<file path="config.mk">
export PLATFORM = asap7
export DESIGN_NAME = rstx01a
export DESIGN_NICKNAME = d
export VERILOG_FILES = /design/src/rtl/rstx01a.sv
export SDC_FILE = /design/constraint.sdc
export NUM_CORES = 1
export LEC_CHECK = 0
export BUFFER_PORTS_ARGS = -buffer_cell BUFx4_ASAP7_75t_R
export CAP_MARGIN = 25
export CELL_PAD_IN_SITES_DETAIL_PLACEMENT = 0
export CELL_PAD_IN_SITES_GLOBAL_PLACEMENT = 2
export CORE_UTILIZATION = 43
export CORNER = TC
export CTS_CLUSTER_DIAMETER = 50
export DETAILED_ROUTE_END_ITERATION = 16
export PLACE_DENSITY_LB_ADDON = 0.1
export SLEW_MARGIN = 25
export SYNTH_ARGS = -nofsm -noshare
export SYNTH_HDL_FRONTEND = slang
export SYNTH_SLANG_ARGS = --single-unit
</file>
<file path="constraint.sdc">
# times in ps, capacitances in fF
create_clock -name F50Clk -period 450 [get_ports F50Clk]
set_clock_uncertainty 15 [all_clocks]
set_input_delay 45 -clock F50Clk [delete_from_list [all_inputs] [get_ports F50Clk]]
set_output_delay 45 -clock F50Clk [all_outputs]
set_load 1 [all_outputs]
</file>
<file path="src/rtl/rstx01a.sv">
// Byte-wide UART transmitter fed by a one-cycle BitTick enable, with a small FIFO.
// Optional even-parity bit compiled in when RSTX01A_PARITY_EN is defined.
module rstx01a #(
    parameter int FIFO_AW   = 2,
    parameter int STOP_BITS = 1
) (
    input  logic               F50Clk,
    input  logic               reset,
    input  logic               BitTick,
    input  logic [7:0]         TxData,
    input  logic               TxValid,
    output logic               TxReady,
    output logic               TxD,
    output logic               Busy,
    output logic [FIFO_AW:0]   FifoLevel
);

    localparam int              DEPTH     = 1 << FIFO_AW;
    localparam logic [FIFO_AW:0] FULL_LVL = (FIFO_AW + 1)'(DEPTH);

    typedef enum logic [2:0] {
        IDLE,
        START,
        DATA,
`ifdef RSTX01A_PARITY_EN
        PARITY,
`endif
        STOP
    } txState_t;

    logic [7:0]         fifoMem [DEPTH];
    logic [FIFO_AW-1:0] wrPtr;
    logic [FIFO_AW-1:0] rdPtr;
    logic [FIFO_AW:0]   level;
    logic               push;
    logic               pop;
    logic               lastStop;

    txState_t           state;
    logic [7:0]         shiftReg;
    logic [2:0]         bitCnt;
    logic               stopCnt;
`ifdef RSTX01A_PARITY_EN
    logic               parityBit;
`endif

    assign TxReady   = (level != FULL_LVL);
    assign push      = TxValid & TxReady;
    assign lastStop  = (stopCnt == 1'(STOP_BITS - 1));
    // Pop eligibility looks only at the registered level, so a same-cycle push waits a cycle.
    assign pop       = BitTick & (level != '0) &
                       ((state == IDLE) | ((state == STOP) & lastStop));
    assign FifoLevel = level;
    assign Busy      = (state != IDLE) | (level != '0);

    // NOTE: storage has no reset; stale bytes are unreachable once the pointers are cleared.
    always_ff @(posedge F50Clk) begin
        if (push)
            fifoMem[wrPtr] <= TxData;
    end

    // NOTE: every register is updated with <= so all blocks see the pre-edge values.
    always_ff @(posedge F50Clk or posedge reset) begin
        if (reset) begin
            wrPtr <= '0;
            rdPtr <= '0;
            level <= '0;
        end else begin
            if (push)
                wrPtr <= wrPtr + 1'b1;
            if (pop)
                rdPtr <= rdPtr + 1'b1;
            case ({push, pop})
                2'b10:   level <= level + 1'b1;
                2'b01:   level <= level - 1'b1;
                default: level <= level;
            endcase
        end
    end

    always_ff @(posedge F50Clk or posedge reset) begin
        if (reset) begin
            state     <= IDLE;
            TxD       <= 1'b1;
            shiftReg  <= '0;
            bitCnt    <= '0;
            stopCnt   <= 1'b0;
`ifdef RSTX01A_PARITY_EN
            parityBit <= 1'b0;
`endif
        end else if (BitTick) begin
            case (state)
                IDLE: begin
                    TxD <= 1'b1;
                    if (pop) begin
                        shiftReg  <= fifoMem[rdPtr];
`ifdef RSTX01A_PARITY_EN
                        parityBit <= ^fifoMem[rdPtr];
`endif
                        TxD       <= 1'b0;
                        state     <= START;
                    end
                end
                START: begin
                    TxD      <= shiftReg[0];
                    shiftReg <= shiftReg >> 1;
                    bitCnt   <= '0;
                    state    <= DATA;
                end
                DATA: begin
                    if (bitCnt == 3'd7) begin
`ifdef RSTX01A_PARITY_EN
                        TxD     <= parityBit;
                        state   <= PARITY;
`else
                        TxD     <= 1'b1;
                        stopCnt <= 1'b0;
                        state   <= STOP;
`endif
                    end else begin
                        TxD      <= shiftReg[0];
                        shiftReg <= shiftReg >> 1;
                        bitCnt   <= bitCnt + 3'd1;
                    end
                end
`ifdef RSTX01A_PARITY_EN
                PARITY: begin
                    TxD     <= 1'b1;
                    stopCnt <= 1'b0;
                    state   <= STOP;
                end
`endif
                STOP: begin
                    if (!lastStop) begin
                        stopCnt <= stopCnt + 1'b1;
                    end else if (pop) begin
                        // Back-to-back frame: the next start bit replaces the idle period.
                        shiftReg  <= fifoMem[rdPtr];
`ifdef RSTX01A_PARITY_EN
                        parityBit <= ^fifoMem[rdPtr];
`endif
                        TxD       <= 1'b0;
                        state     <= START;
                    end else begin
                        TxD   <= 1'b1;
                        state <= IDLE;
                    end
                end
                default: begin
                    TxD   <= 1'b1;
                    state <= IDLE;
                end
            endcase
        end
    end

endmodule

</file>
# [Yosys cells after proc, flatten, opt, wreduce, memory -nomap -nowiden]
# Memories as Yosys holds them, arrays and structs flattened.
# Index checks and enable logic that the tools add are counted.
[totals] ff_bits=23 out_inout_bits=6 n_memories=1 ramBits=32 inputBits=12
[classes] n_mux=21 n_bitwise=7 n_reduce_logical=12 n_addsub=6 n_eq_ne=11
[memory_table] name="fifoMem" depth=4 width=8 rd=1 rd_ports_with_merged_regs=0 write_ports=1 line_no="31" text="logic [7:0] fifoMem [DEPTH];"
[ops] op="$pmux 8 s4" n=1
[ops] op="$mux 8" n=3
[ops] op="$mux 3" n=4
[ops] op="$pmux 3 s2" n=2
[ops] op="$pmux 3 s4" n=1
[ops] op="$mux 1" n=8
[ops] op="$ne 2x2->1 const B" n=4
[ops] op="$reduce_and 4->1" n=2
[ops] op="$add 3x1->3 const B" n=2
[ops] op="$eq 3x2->1 const B" n=2
[ops] op="$reduce_and 3->1" n=2
[ops] op="$reduce_bool 2->1" n=3
[ops] op="$reduce_bool 3->1" n=2
[ops] op="$add 2x1->2 const B" n=2
[ops] op="$and 1x1->1" n=4
[ops] op="$pmux 1 s4" n=1
[ops] op="$reduce_bool 4->1" n=1
[ops] op="$eq 3x1->1 const B" n=1
[ops] op="$eq 3x3->1 const B" n=1
[ops] op="$logic_not 3->1" n=1
[ops] op="$ne 3x3->1 const B" n=1
[ops] op="$sub 3x1->3 const B" n=1
[ops] op="$eq 2x1->1 const B" n=1
[ops] op="$eq 2x2->1 const B" n=1
[ops] op="5 further kinds" n=6

# [Longest topological paths before layout]
# Gate-level depths: netlist of run 1.
[depth] word_depth=7 mapped_depth=6 depth_no_buf=4

# [Worst setup path after synthesis of run 1]
# No wires, ideal clock.
[synth_path] path_type="reg-to-reg" start="reg state[0]" end="reg bitCnt[0]" path_stages_with_launch=6 path_buffers=1 required_ps=406.9 synth_period_minus_slack_ps=264.2 slack_ps=185.8 t_arrival_ps=221.1 cell_sequence="DFFASRHQNx1 > INVx4 > OR5x1 > BUFx6f > OA211x2 > OAI22x1"
[synth_between] elab_chain_cells=3
[synth_lines] item="start, declared" line_no="39" text="txState_t state;"
[synth_lines] item="start signal, assigned" line_no="83" text="state <= IDLE;"
[synth_lines] item="start signal, assigned" line_no="101" text="state <= START;"
[synth_lines] item="start signal, assigned" line_no="108" text="state <= DATA;"
[synth_lines] item="$eq 3x2->1 / $eq 3x1->1 (equally long branches)" line_no="92" text="case (state)"
[synth_lines] item="$ne 2x2->1 (no line) / $reduce_bool 2->1 (equally long branches)"
[synth_lines] item="$reduce_and 3->1 (no line)"
[synth_lines] item="end signal, assigned" line_no="123" text="bitCnt <= bitCnt + 3'd1;"
[synth_lines] item="end, declared" line_no="41" text="logic [2:0] bitCnt;"
# Parallel ways exist; a longest one is shown, timed or not.
# A chain may end at the register's enable or synchronous reset.

# [Worst setup path after layout of run 1]
[layout_path] start="reg level[1] (netlist: FifoLevel[1])" end="out Busy"
[layout_between] elab_chain_cells=2
[layout_lines] item="start, declared" line_no="34" text="logic [FIFO_AW:0] level;"
[layout_lines] item="start signal, assigned" line_no="74" text="2'b10: level <= level + 1'b1;"
[layout_lines] item="start signal, assigned" line_no="75" text="2'b01: level <= level - 1'b1;"
[layout_lines] item="start signal, assigned" line_no="76" text="default: level <= level;"
[layout_lines] item="$reduce_bool 3->1" line_no="54" text="assign Busy = (state != IDLE) | (level != '0);"
[layout_lines] item="$or 1x1->1" line_no="54"
[layout_lines] item="end, declared" line_no="14" text="output logic Busy,"
# Every way passes these cells.

==> results of run 1 <==
area by class of cell:
type,count,share of cell area
clock buffers,8,0.0152
repair buffers,21,0.0479
inverters,54,0.0557
multi-input cells,178,0.413
well taps,70,0.0472
tie cells,21,0.0213
flip-flops and latches,53,0.400
sequential cells by signal, summed over array words and instances, names as in the netlist:
register   count
fifoMem       32
shiftReg       8
FifoLevel      3
bitCnt         3
rdPtr          2
state          2
wrPtr          2
TxD            1
routing by layer:
metal | track usage | up-vias | part of all wire | routed length (µm)
M7 | 0 | - | 0 | 0
M6 | 0 | 0 | 0 | 0
M5 | 0.0163 | 0 | 0.022 | 16
M4 | 0.0178 | 17 | 0.045 | 33
M3 | 0.131 | 69 | 0.47 | 347
M2 | 0.172 | 1489 | 0.46 | 343
M1 | - | 1062 | - | -
final timing paths:
kind / start / cells after the start / endpoint
max: FifoLevel[1]$_DFFE_PP0P_ / 4 / Busy
min: TxData[5] / 3 / fifoMem[1][5]$_DFFE_PP_
max reg2reg: state[1]$_DFFE_PP0P_ / 4 / shiftReg[6]$_DFFE_PP0P_
min reg2reg: fifoMem[2][1]$_DFFE_PP_ / 2 / fifoMem[2][1]$_DFFE_PP_
max in group asynchronous: reset / 4 / TxD$_DFFE_PP1P_
min in group asynchronous: reset / 4 / wrPtr[0]$_DFFE_PP0P_
cell families after synthesis:
group	share of synthesized area
buffers and inverters	0.103
DFF	0.441
AOI/OAI and AO/OA	0.222
xor gates and xnor gates	0.0368
other	0.00112
and+or+nand+nor	0.196
critical path: stages (launching register included):
cell and delay [ps]:
DFFASRHQNx1 82, AND3x1 51, AND3x1 30, INVx1 8
BUFx4 25
cells in the final DEF (no fill, tap or decap), drive strengths merged, types with 7 or more instances in the layout:
cell / Yosys / routed
INV: 54 / 54
AO21: 40 / 40
AND3: 34 / 34
DFFHQN: 32 / 32
BUF: 16 / 29
NAND2: 24 / 24
DFFASRHQN: 21 / 21
TIEHI: 1 / 21
OA211: 21 / 21
OA21: 12 / 12
OR3: 10 / 10
XNOR2: 7 / 7
AO32: 7 / 7
timing repair:
item,in CTS,in global routing
setup buffers,0,0
resized for setup,0,0
endpoints found under the hold margin,7,0
hold buffers,1,0
power by group:
group | leakage (nW) | total, mW | internal [mW] | switching, mW
registers | 10.9 | 0.302 | 0.253 | 0.0497
logic | 18.9 | 0.385 | 0.197 | 0.189
clock network | 0.665 | 0.0647 | 0.0215 | 0.0432
total | 30.5 | 0.752 | 0.471 | 0.281
==> reports/qor.yml, run 1 <==
worst_hold_path:
  hold_path_class: "in -> reg"
yosys:
  synthFlopType: "DFFHQNx1"
  netlist.area_leader.share: 0.238
  synth_area_leaders: "DFFHQNx1 (24%), DFFASRHQNx1 (20%), AO21x1 (8.9%)"
  synth_most_common_cell: "INVx1"
  async_flop_share: 0.396
  synth.avg_cell_area_um2: 0.130
  synth_cell_types: 32
  synth_area_um2: 39.2
  yosysWarnings: 1
  synthesis.instances: 302
  ys_top_cells_by_count: "INVx1 (53), AO21x1 (40), AND3x1 (34), DFFHQNx1 (32), NAND2x1 (22)"
  ys_ff_latch: 53
  ys_seq_area_frac: 0.441
  synth.largest_area_cell: "DFFHQNx1"
floorplan:
  start_util: 0.436
  die_w_um: 11.5
  ios: 18
  rows: 35
  fp.coreArea_um2: 89.8
  dieArea_um2: 133
  fp.dieH_um: 11.5
worst_setup_path:
  crit_required_ps: 390
  startpoint_type: "flip-flop"
  cp_max_fo: 6
  arrival_ps: 254
  critPathKind: "reg -> out"
  rrSetupSlack_ps: 143
  endpoint_kind: "output port"
sta:
  rsz0062_at_grt: "false"
  layout_setup_ws_ps: 136
  setup_tns_ps: 0
  post-route-period-util: 0.698
  worst_slew_pin_slew_ps: 142
  max_freq_mhz: 3180
  hold_viol_final: 0
  slew_violations: 0
  setup_violations: 0
  relSlewSlack: 0.557
  hold_ws_ps: 5.19
  period_needed_ps: 314
cts:
  clk_path_buf_depth: 2
  cts_max_level: 2
  root_buffer: "BUFx2"
  insertion_delay_ps: 59
  cts_tree: "built"
  cts.sinks: 53
  cts_made_buffers: 5
  clk_pin_slew_ps: 49
placement:
  placed_cell_area_um2: 42.5
  pre_cts_slack_ps: 149
  placed_cells: 396
  gp_congestion: 0.523
  io_buffer_count: 17
  dp_hpwl_um: 494
final_layout:
  drive_gt1_frac: 0.239
  fillers: 512
  design_area_um2: 43.2
  fin_cells: 405
  fin_util: 0.481
  syn2layout_area_growth_pct: 10.3
  multi_input_area_um2: 17.8
  n_antenna_cell: 0
  regArea_um2: 17.3
  fin_nets: 346
outcome:
  status: "finished clean"
global_route:
  grt_util_all_layers: 0.0689
  grt_pass1_vias: 2485
  grt_max_degree: 34
  grt-ovfl-total: 0
  grt_pass1_wl_mm: 1.19
route:
  firstDrtPassIters: 4
  ant_nets: 0
  remaining_drc_errors: 0
  via_per_inst: 6.51
  drt-initial-drc-count: 80
  post_drt_wl_per_cell_um: 1.83
  wirelength_um: 740
  via_count: 2637
pwr:
  total_power_mw: 0.752
  p_leak_nw: 30.5
  irDropWorstVdd_mv: 3.77
  power_density_nw_per_um2: 17400
job:
  drv_cap: 0
(Power assumes the default switching activity.)
==> run 2, diff against run 1 <==
Settings changed: ABC_AREA from default to 1, CORE_UTILIZATION 43 to 37.
Clock period 450 ps to 280 ps, I/O delays scaled along.
==> reports/qor.yml, run 2 <==
outcome:
  status: "finished clean"  # unchanged
final_layout:
  largest_reg_flops: 32  # unchanged
  n_antenna_cell: 0  # unchanged
  fin_util: 0.467  # was 0.481
  layout_commonest_cell: "AO21x1"  # was INVx1
  most-common-layout-cells: "AO21x1 (51), NAND2x1 (35), DFFHQNx1 (32)"  # was INVx1 (53), AO21x1 (40), AND3x1 (34)
  fin_nets: 372  # was 346
  syn2layout_area_growth_pct: 22.5  # was 10.3%
  top_regs: "fifoMem: 32 flops, shiftReg: 8 flops"  # unchanged
  drive_gt1_frac: 0.324  # was 0.239
  fin_cells: 435  # was 405
  regMostFlops: "fifoMem"  # unchanged
  design_area_um2: 47.6  # was 43.2 µm²
  fillers: 544  # was 512
sta:
  worst_slew_pin_slew_ps: 78.6  # was 142 ps
  max_freq_mhz: 3630
  setup_violations: 0  # unchanged
  rsz0062_at_grt: "true"  # was false
  slew_violations: 0  # unchanged
  layout_setup_ws_ps: 4.54  # was 136 ps
  post-route-period-util: 0.984
  period_needed_ps: 275
  hold_viol_final: 0  # unchanged
  relSlewSlack: 0.755  # was 0.557
global_route:
  grt_util_all_layers: 0.0584  # was 0.0689
  grt-ovfl-total: 0  # unchanged
  grt_busiest_layer: "M2"  # unchanged
  use_m4: 0.0150  # was 0.0178
  grt_max_degree: 17  # was 34
  grt_pass1_vias: 2449  # was 2485
  grt_pass1_wl_mm: 1.13  # was 1.19 mm
  use_m2: 0.142  # was 0.172
  m3_usage: 0.114  # was 0.131
yosys:
  synth_cell_types: 25  # was 32
  synth.largest_area_cell: "DFFHQNx1"  # unchanged
  synth_xor_area_frac: 0.0289  # was 0.0368
  synth.avg_cell_area_um2: 0.138  # was 0.130 µm²
  synth_area_um2: 38.8  # was 39.2 µm²
  synth_compound_area_frac: 0.239  # was 0.222
  synthFlopType: "DFFHQNx1"  # unchanged
  yosysWarnings: 1  # unchanged
  ys_seq_area_frac: 0.445  # was 0.441
  synthAdderAreaFrac: 0  # unchanged
  synthesis.instances: 281  # was 302
  synth_area_leaders: "DFFHQNx1 (24%), DFFASRHQNx1 (20%), AO21x1 (11%)"  # was DFFHQNx1 (24%), DFFASRHQNx1 (20%), AO21x1 (8.9%)
  ys_top_cells_by_count: "AO21x1 (51), NAND2x1 (38), DFFHQNx1 (32), NOR2x1 (26), DFFASRHQNx1 (21)"  # was INVx1 (53), AO21x1 (40), AND3x1 (34), DFFHQNx1 (32), NAND2x1 (22)
  synth_most_common_cell: "AO21x1"  # was INVx1
  netlist.area_leader.share: 0.240  # was 0.238
  synth_comb_area_leader: "compound AO/OA/AOI/OAI gates"  # unchanged
  ys_ff_latch: 53  # unchanged
  synth-simple-area-share: 0.226  # was 0.196
  async_flop_share: 0.396  # unchanged
floorplan:
  fp.dieH_um: 12.2  # was 11.5 µm
  ios: 18  # unchanged
  rows: 37  # was 35
  start_util: 0.381  # was 0.436
  dieArea_um2: 150  # was 133 µm²
  fp.coreArea_um2: 102  # was 89.8 µm²
  die_w_um: 12.2  # was 11.5 µm
worst_hold_path:
  hold_path_class: "in -> async"  # was in -> reg
placement:
  gp_congestion: 0.508  # was 0.523
  io_buffer_count: 17  # unchanged
  placed_cells: 396  # unchanged
  pre_cts_slack_ps: 14.3  # was 149 ps
  placed_cell_area_um2: 44.1  # was 42.5 µm²
  dp_hpwl_um: 484  # was 494 µm
route:
  firstDrtPassIters: 2  # was 4
  ant_nets: 0  # unchanged
  post_drt_wl_per_cell_um: 1.65  # was 1.83 µm
  remaining_drc_errors: 0  # unchanged
  via_per_inst: 5.89  # was 6.51
  drt-initial-drc-count: 28  # was 80
  via_count: 2563  # was 2637
  wirelength_um: 719  # was 740 µm
pwr:
  pwr-share-clk: 0.098  # was 0.086
  p_sw_frac: 0.379  # was 0.374
  internal_power_mw: 0.856  # was 0.471 mW
  p_leak_nw: 34.4  # was 30.5 nW
  p_switching_mw: 0.523  # was 0.281 mW
  seqPwrFrac: 0.362  # was 0.402
  combPwrFrac: 0.541  # was 0.512
  power_density_nw_per_um2: 29000  # was 17400 nW/µm²
  total_power_mw: 1.38  # was 0.752 mW
  irDropWorstVdd_mv: 6.81  # was 3.77 mV
worst_setup_path:
  rrSetupSlack_ps: 7  # was 143 ps
  r2r-end: "fifoMem[1][5]$_DFFE_PP_"  # was shiftReg[6]$_DFFE_PP0P_
  cp_max_fo: 5  # was 6
  critPathKind: "reg -> out"  # unchanged
  reg2reg_from: "FifoLevel[1]$_DFFE_PP0P_"  # was state[1]$_DFFE_PP0P_
  startpoint_type: "flip-flop"  # unchanged
  crit_required_ps: 237  # was 390 ps
  endpoint_kind: "output port"  # unchanged
  arrival_ps: 232  # was 254 ps
  r2r_cells: 8  # was 4
cts:
  clk_path_buf_depth: 2  # unchanged
  cts_tree: "built"  # unchanged
  clk_pin_slew_ps: 48  # was 49 ps
  root_buffer: "BUFx2"  # unchanged
  cts.sinks: 53  # unchanged
  insertion_delay_ps: 59  # about the same
  cts_max_level: 2  # unchanged
  cts_made_buffers: 5  # unchanged
job:
  drv_cap: 0  # unchanged
==> run 2: cell type report <==
cell class,instances,area (µm²),area share
tap,74,2.16,0.0453
sequential,53,17.3,0.363
tie,21,0.919,0.0193
clock buffer,7,0.919,0.0193
timing repair buffer,63,5.63,0.118
multi-input combinational,194,19.6,0.411
inverter,22,1.04,0.0218
clock inverter,1,0.0729,0.00153
==> run 2: worst max path at each step <==
stage	startpoint	endpoint	slack (ps)	cells past startpoint
2_1_floorplan	FifoLevel[1]$_DFFE_PP0P_	fifoMem[3][5]$_DFFE_PP_	-13	8
3_3_place_gp	FifoLevel[0]$_DFFE_PP0P_	fifoMem[1][6]$_DFFE_PP_	18	7
3_5_place_dp	FifoLevel[0]$_DFFE_PP0P_	FifoLevel[2]$_DFFE_PP0P_	14	8
4_1_cts	FifoLevel[1]$_DFFE_PP0P_	Busy	1	4
5_1_grt	FifoLevel[1]$_DFFE_PP0P_	Busy	-4	4
6_report	FifoLevel[1]$_DFFE_PP0P_	Busy	5	4
==> run 2: cell families after synthesis <==
group | after synthesis
other cells | 1
flops | 53
buf+inv | 35
compound gates | 95
xor+xnor | 7
simple gates | 90
==> run 2: metal layers <==
layer	wire, µm	vias to the layer above
M2	323	1404
M6	0	0
M7	0	-
M1	-	1062
M3	345	81
M4	34	16
M5	15	0
==> run 2: worst max-delay path, stage by stage, from the launching register on <==
cell	delay, ps
DFFASRHQNx1	76
NAND2x2	14
BUFx4f	23
OR3x1	32
BUFx4	28
==> run 2: power by group through the flow <==
stage	registers, mW	logic, mW	clock network [mW]
floorplan	0.508	0.614	0
global placement	0.510	0.722	0
detailed placement	0.510	0.722	0
CTS	0.498	0.738	0.139
global route	0.507	0.787	0.144
finish	0.499	0.746	0.135
==> run 2: through the flow <==
stage / TNS [ps] / hold slack [ps]
after floorplan: -134 / 20.4
after global placement: 0 / 32.7
after detailed placement: 0 / 32.6
after CTS: 0 / 5.57
after global routing: -19.2 / 5.56
final: 0 / 7.71
==> run 2: repair_timing <==
| item | in CTS | in global routing |
|---|---|---|
| cloned | 0 | 2 |
| setup endpoints to repair | 2 | 16 |
| hold endpoints to repair | 41 | 0 |
| setup buffers | 2 | 4 |
| pin swaps | 1 | 11 |
| hold buffers | 23 | 0 |
| resized for setup | 1 | 2 |
==> run 3, diff against run 2 <==
Settings changed: ABC_AREA 1 to default, CORE_UTILIZATION 37 to 38, CTS_BUF_LIST from default to BUFx8_ASAP7_75t_R.
==> reports/qor.yml, run 3 (synthesized netlist as in run 1, its figures left out) <==
final_layout:
  regMostFlops: "fifoMem"  # unchanged
  multi_input_area_um2: 17.8  # was 19.6 µm²
  largest_reg_flops: 32  # unchanged
  fin_util: 0.454  # was 0.467
  n_antenna_cell: 0  # unchanged
  design_area_um2: 45.8  # was 47.6 µm²
  most-common-layout-cells: "INVx1 (54), AO21x1 (40), AND3x1 (34)"  # was AO21x1 (51), NAND2x1 (35), DFFHQNx1 (32)
  regArea_um2: 17.3  # unchanged
  fin_nets: 368  # was 372
  fillers: 597  # was 544
  syn2layout_area_growth_pct: 17.0  # was 22.5%
  layout_commonest_cell: "INVx1"  # was AO21x1
  top_regs: "fifoMem: 32 flops, shiftReg: 8 flops"  # unchanged
  drive_gt1_frac: 0.283  # was 0.324
worst_setup_path:
  path_cells: "AND3x1, BUFx3, AND3x1, INVx1, BUFx4"  # was NAND2x2, BUFx4f, OR3x1, BUFx4
  max_stage_delay_ps: 66  # was 76 ps
  slowest_stage: "DFFASRHQNx1"  # unchanged
  r2r_cells: 5  # was 8
  cp_max_fo: 3  # was 5
  cp_common_cell: "AND3x1"
  critPathKind: "reg -> out"  # unchanged
  arrival_ps: 228  # was 232 ps
  rrSetupSlack_ps: 15  # was 7 ps
  endpoint_kind: "output port"  # unchanged
  startpoint_type: "flip-flop"  # unchanged
  reg2reg_from: "FifoLevel[1]$_DFFE_PP0P_"  # unchanged
  r2r-end: "fifoMem[2][2]$_DFFE_PP_"  # was fifoMem[1][5]$_DFFE_PP_
  crit_required_ps: 237  # about the same
route:
  wl_m3_um: 356  # was 345 µm
  m2_length_um: 352  # was 323 µm
  ant_nets: 0  # unchanged
  firstDrtPassIters: 4  # was 2
  via_per_inst: 6.32  # was 5.89
  via_count: 2725  # was 2563
  wl_m4_um: 36  # was 34 µm
  wirelength_um: 763  # was 719 µm
  remaining_drc_errors: 0  # unchanged
  post_drt_wl_per_cell_um: 1.77  # was 1.65 µm
  drt-initial-drc-count: 79  # was 28
floorplan:
  fp.coreArea_um2: 101  # was 102 µm²
  ios: 18  # unchanged
  fp.dieH_um: 12.2  # about the same
  dieArea_um2: 148  # was 150 µm²
  rows: 37  # unchanged
  die_w_um: 12.2  # about the same
  start_util: 0.388  # was 0.381
global_route:
  grt-ovfl-total: 0  # unchanged
  grt_max_degree: 20  # was 17
  grt_pass1_wl_mm: 1.22  # was 1.13 mm
  grt_pass1_vias: 2498  # was 2449
  grt_util_all_layers: 0.0651  # was 0.0584
sta:
  relSlewSlack: 0.571  # was 0.755
  hold_viol_final: 0  # unchanged
  slew_violations: 0  # unchanged
  period_needed_ps: 271  # was 275 ps
  post-route-period-util: 0.969  # was 0.984
  rsz0062_at_grt: "false"  # was true
  hold_ws_ps: 5.05  # was 7.71 ps
  worst_slew_pin_slew_ps: 137  # was 78.6 ps
  max_freq_mhz: 3680  # was 3630 MHz
  setup_tns_ps: 0  # unchanged
  setup_violations: 0  # unchanged
placement:
  dp_hpwl_um: 558  # was 484 µm
  placed_cell_area_um2: 44.4  # was 44.1 µm²
  gp_congestion: 0.523  # was 0.508
  io_buffer_count: 17  # unchanged
cts:
  insertion_delay_ps: 50  # was 59 ps
  clk_pin_slew_ps: 19  # was 48 ps
  clk_path_buf_depth: 2  # unchanged
  cts_tree: "built"  # unchanged
  cts_max_level: 2  # unchanged
  cts_resized: 0  # was 1
  cts.sinks: 53  # unchanged
  root_buffer: "BUFx8"  # was BUFx2
  cts_made_buffers: 5  # unchanged
pwr:
  p_leak_nw: 34.2  # was 34.4 nW
  power_density_nw_per_um2: 28900  # was 29000 nW/µm²
  irDropWorstVdd_mv: 6.34  # was 6.81 mV
worst_hold_path:
  hold-path-cell-count: 2
  min_to: "TxD$_DFFE_PP1P_"
  min_from: "BitTick"
  hold_path_class: "in -> reg"  # was in -> async
job:
  drv_cap: 0  # unchanged
outcome:
  status: "finished clean"  # unchanged
==> run 3: worst max path at each step <==
stage | from | endpoint | slack [ps]
6_report | FifoLevel[1]$_DFFE_PP0P_ | Busy | 9
3_5_place_dp | state[0]$_DFFE_PP0P_ | rdPtr[1]$_DFFE_PP0P_ | 18
4_1_cts | FifoLevel[0]$_DFFE_PP0P_ | Busy | 8
3_3_place_gp | state[0]$_DFFE_PP0P_ | rdPtr[1]$_DFFE_PP0P_ | 20
2_1_floorplan | state[0]$_DFFE_PP0P_ | bitCnt[0]$_DFFE_PP0P_ | 16
5_1_grt | FifoLevel[1]$_DFFE_PP0P_ | Busy | 0.8
==> run 3: where the power goes <==
| group | internal (mW) | switching [mW] |
|---|---|---|
| registers | 0.409 | 0.0607 |
| clock network | 0.0648 | 0.0746 |
| logic | 0.379 | 0.335 |
| total | 0.852 | 0.470 |
==> run 3: metrics by stage <==
stage	std cells	setup slack, ps	power [mW]
floorplan	322	15.8	1.06
global placement	418	20.1	1.18
detailed placement	418	18.0	1.18
CTS	431	7.85	1.33
global route	431	0.767	1.38
finish	431	8.57	1.32
==> run 3: critical path, delay by kind of cell (launching register included) <==
family	cells	cell delay, ps
flops	1	66
simple gates	2	59
buf+inv	3	54
==> run 3: per-layer routing <==
metal / share of wire / vias up / GRT usage
M1: - / 1106 / -
M7: 0 / - / 0
M4: 0.047 / 20 / 0.0164
M5: 0.024 / 0 / 0.0183
M2: 0.46 / 1508 / 0.164
M6: 0 / 0 / 0
M3: 0.47 / 91 / 0.121
==> run 3: cell type report <==
class,instances,share of cell area
Clock buffer,5,0.0191
Clock inverter,3,0.00413
Inverter,54,0.0525
Multi-Input combinational cell,178,0.389
Sequential cell,53,0.377
Tap cell,74,0.0471
Tie cell,21,0.0200
Timing Repair Buffer,43,0.0910
==> run 3: repair_timing <==
action | 4_1_cts | 5_1_grt
setup endpoints to repair | 1 | 0
setup buffers | 6 | 0
hold endpoints to repair | 8 | 0
hold buffers | 1 | 0
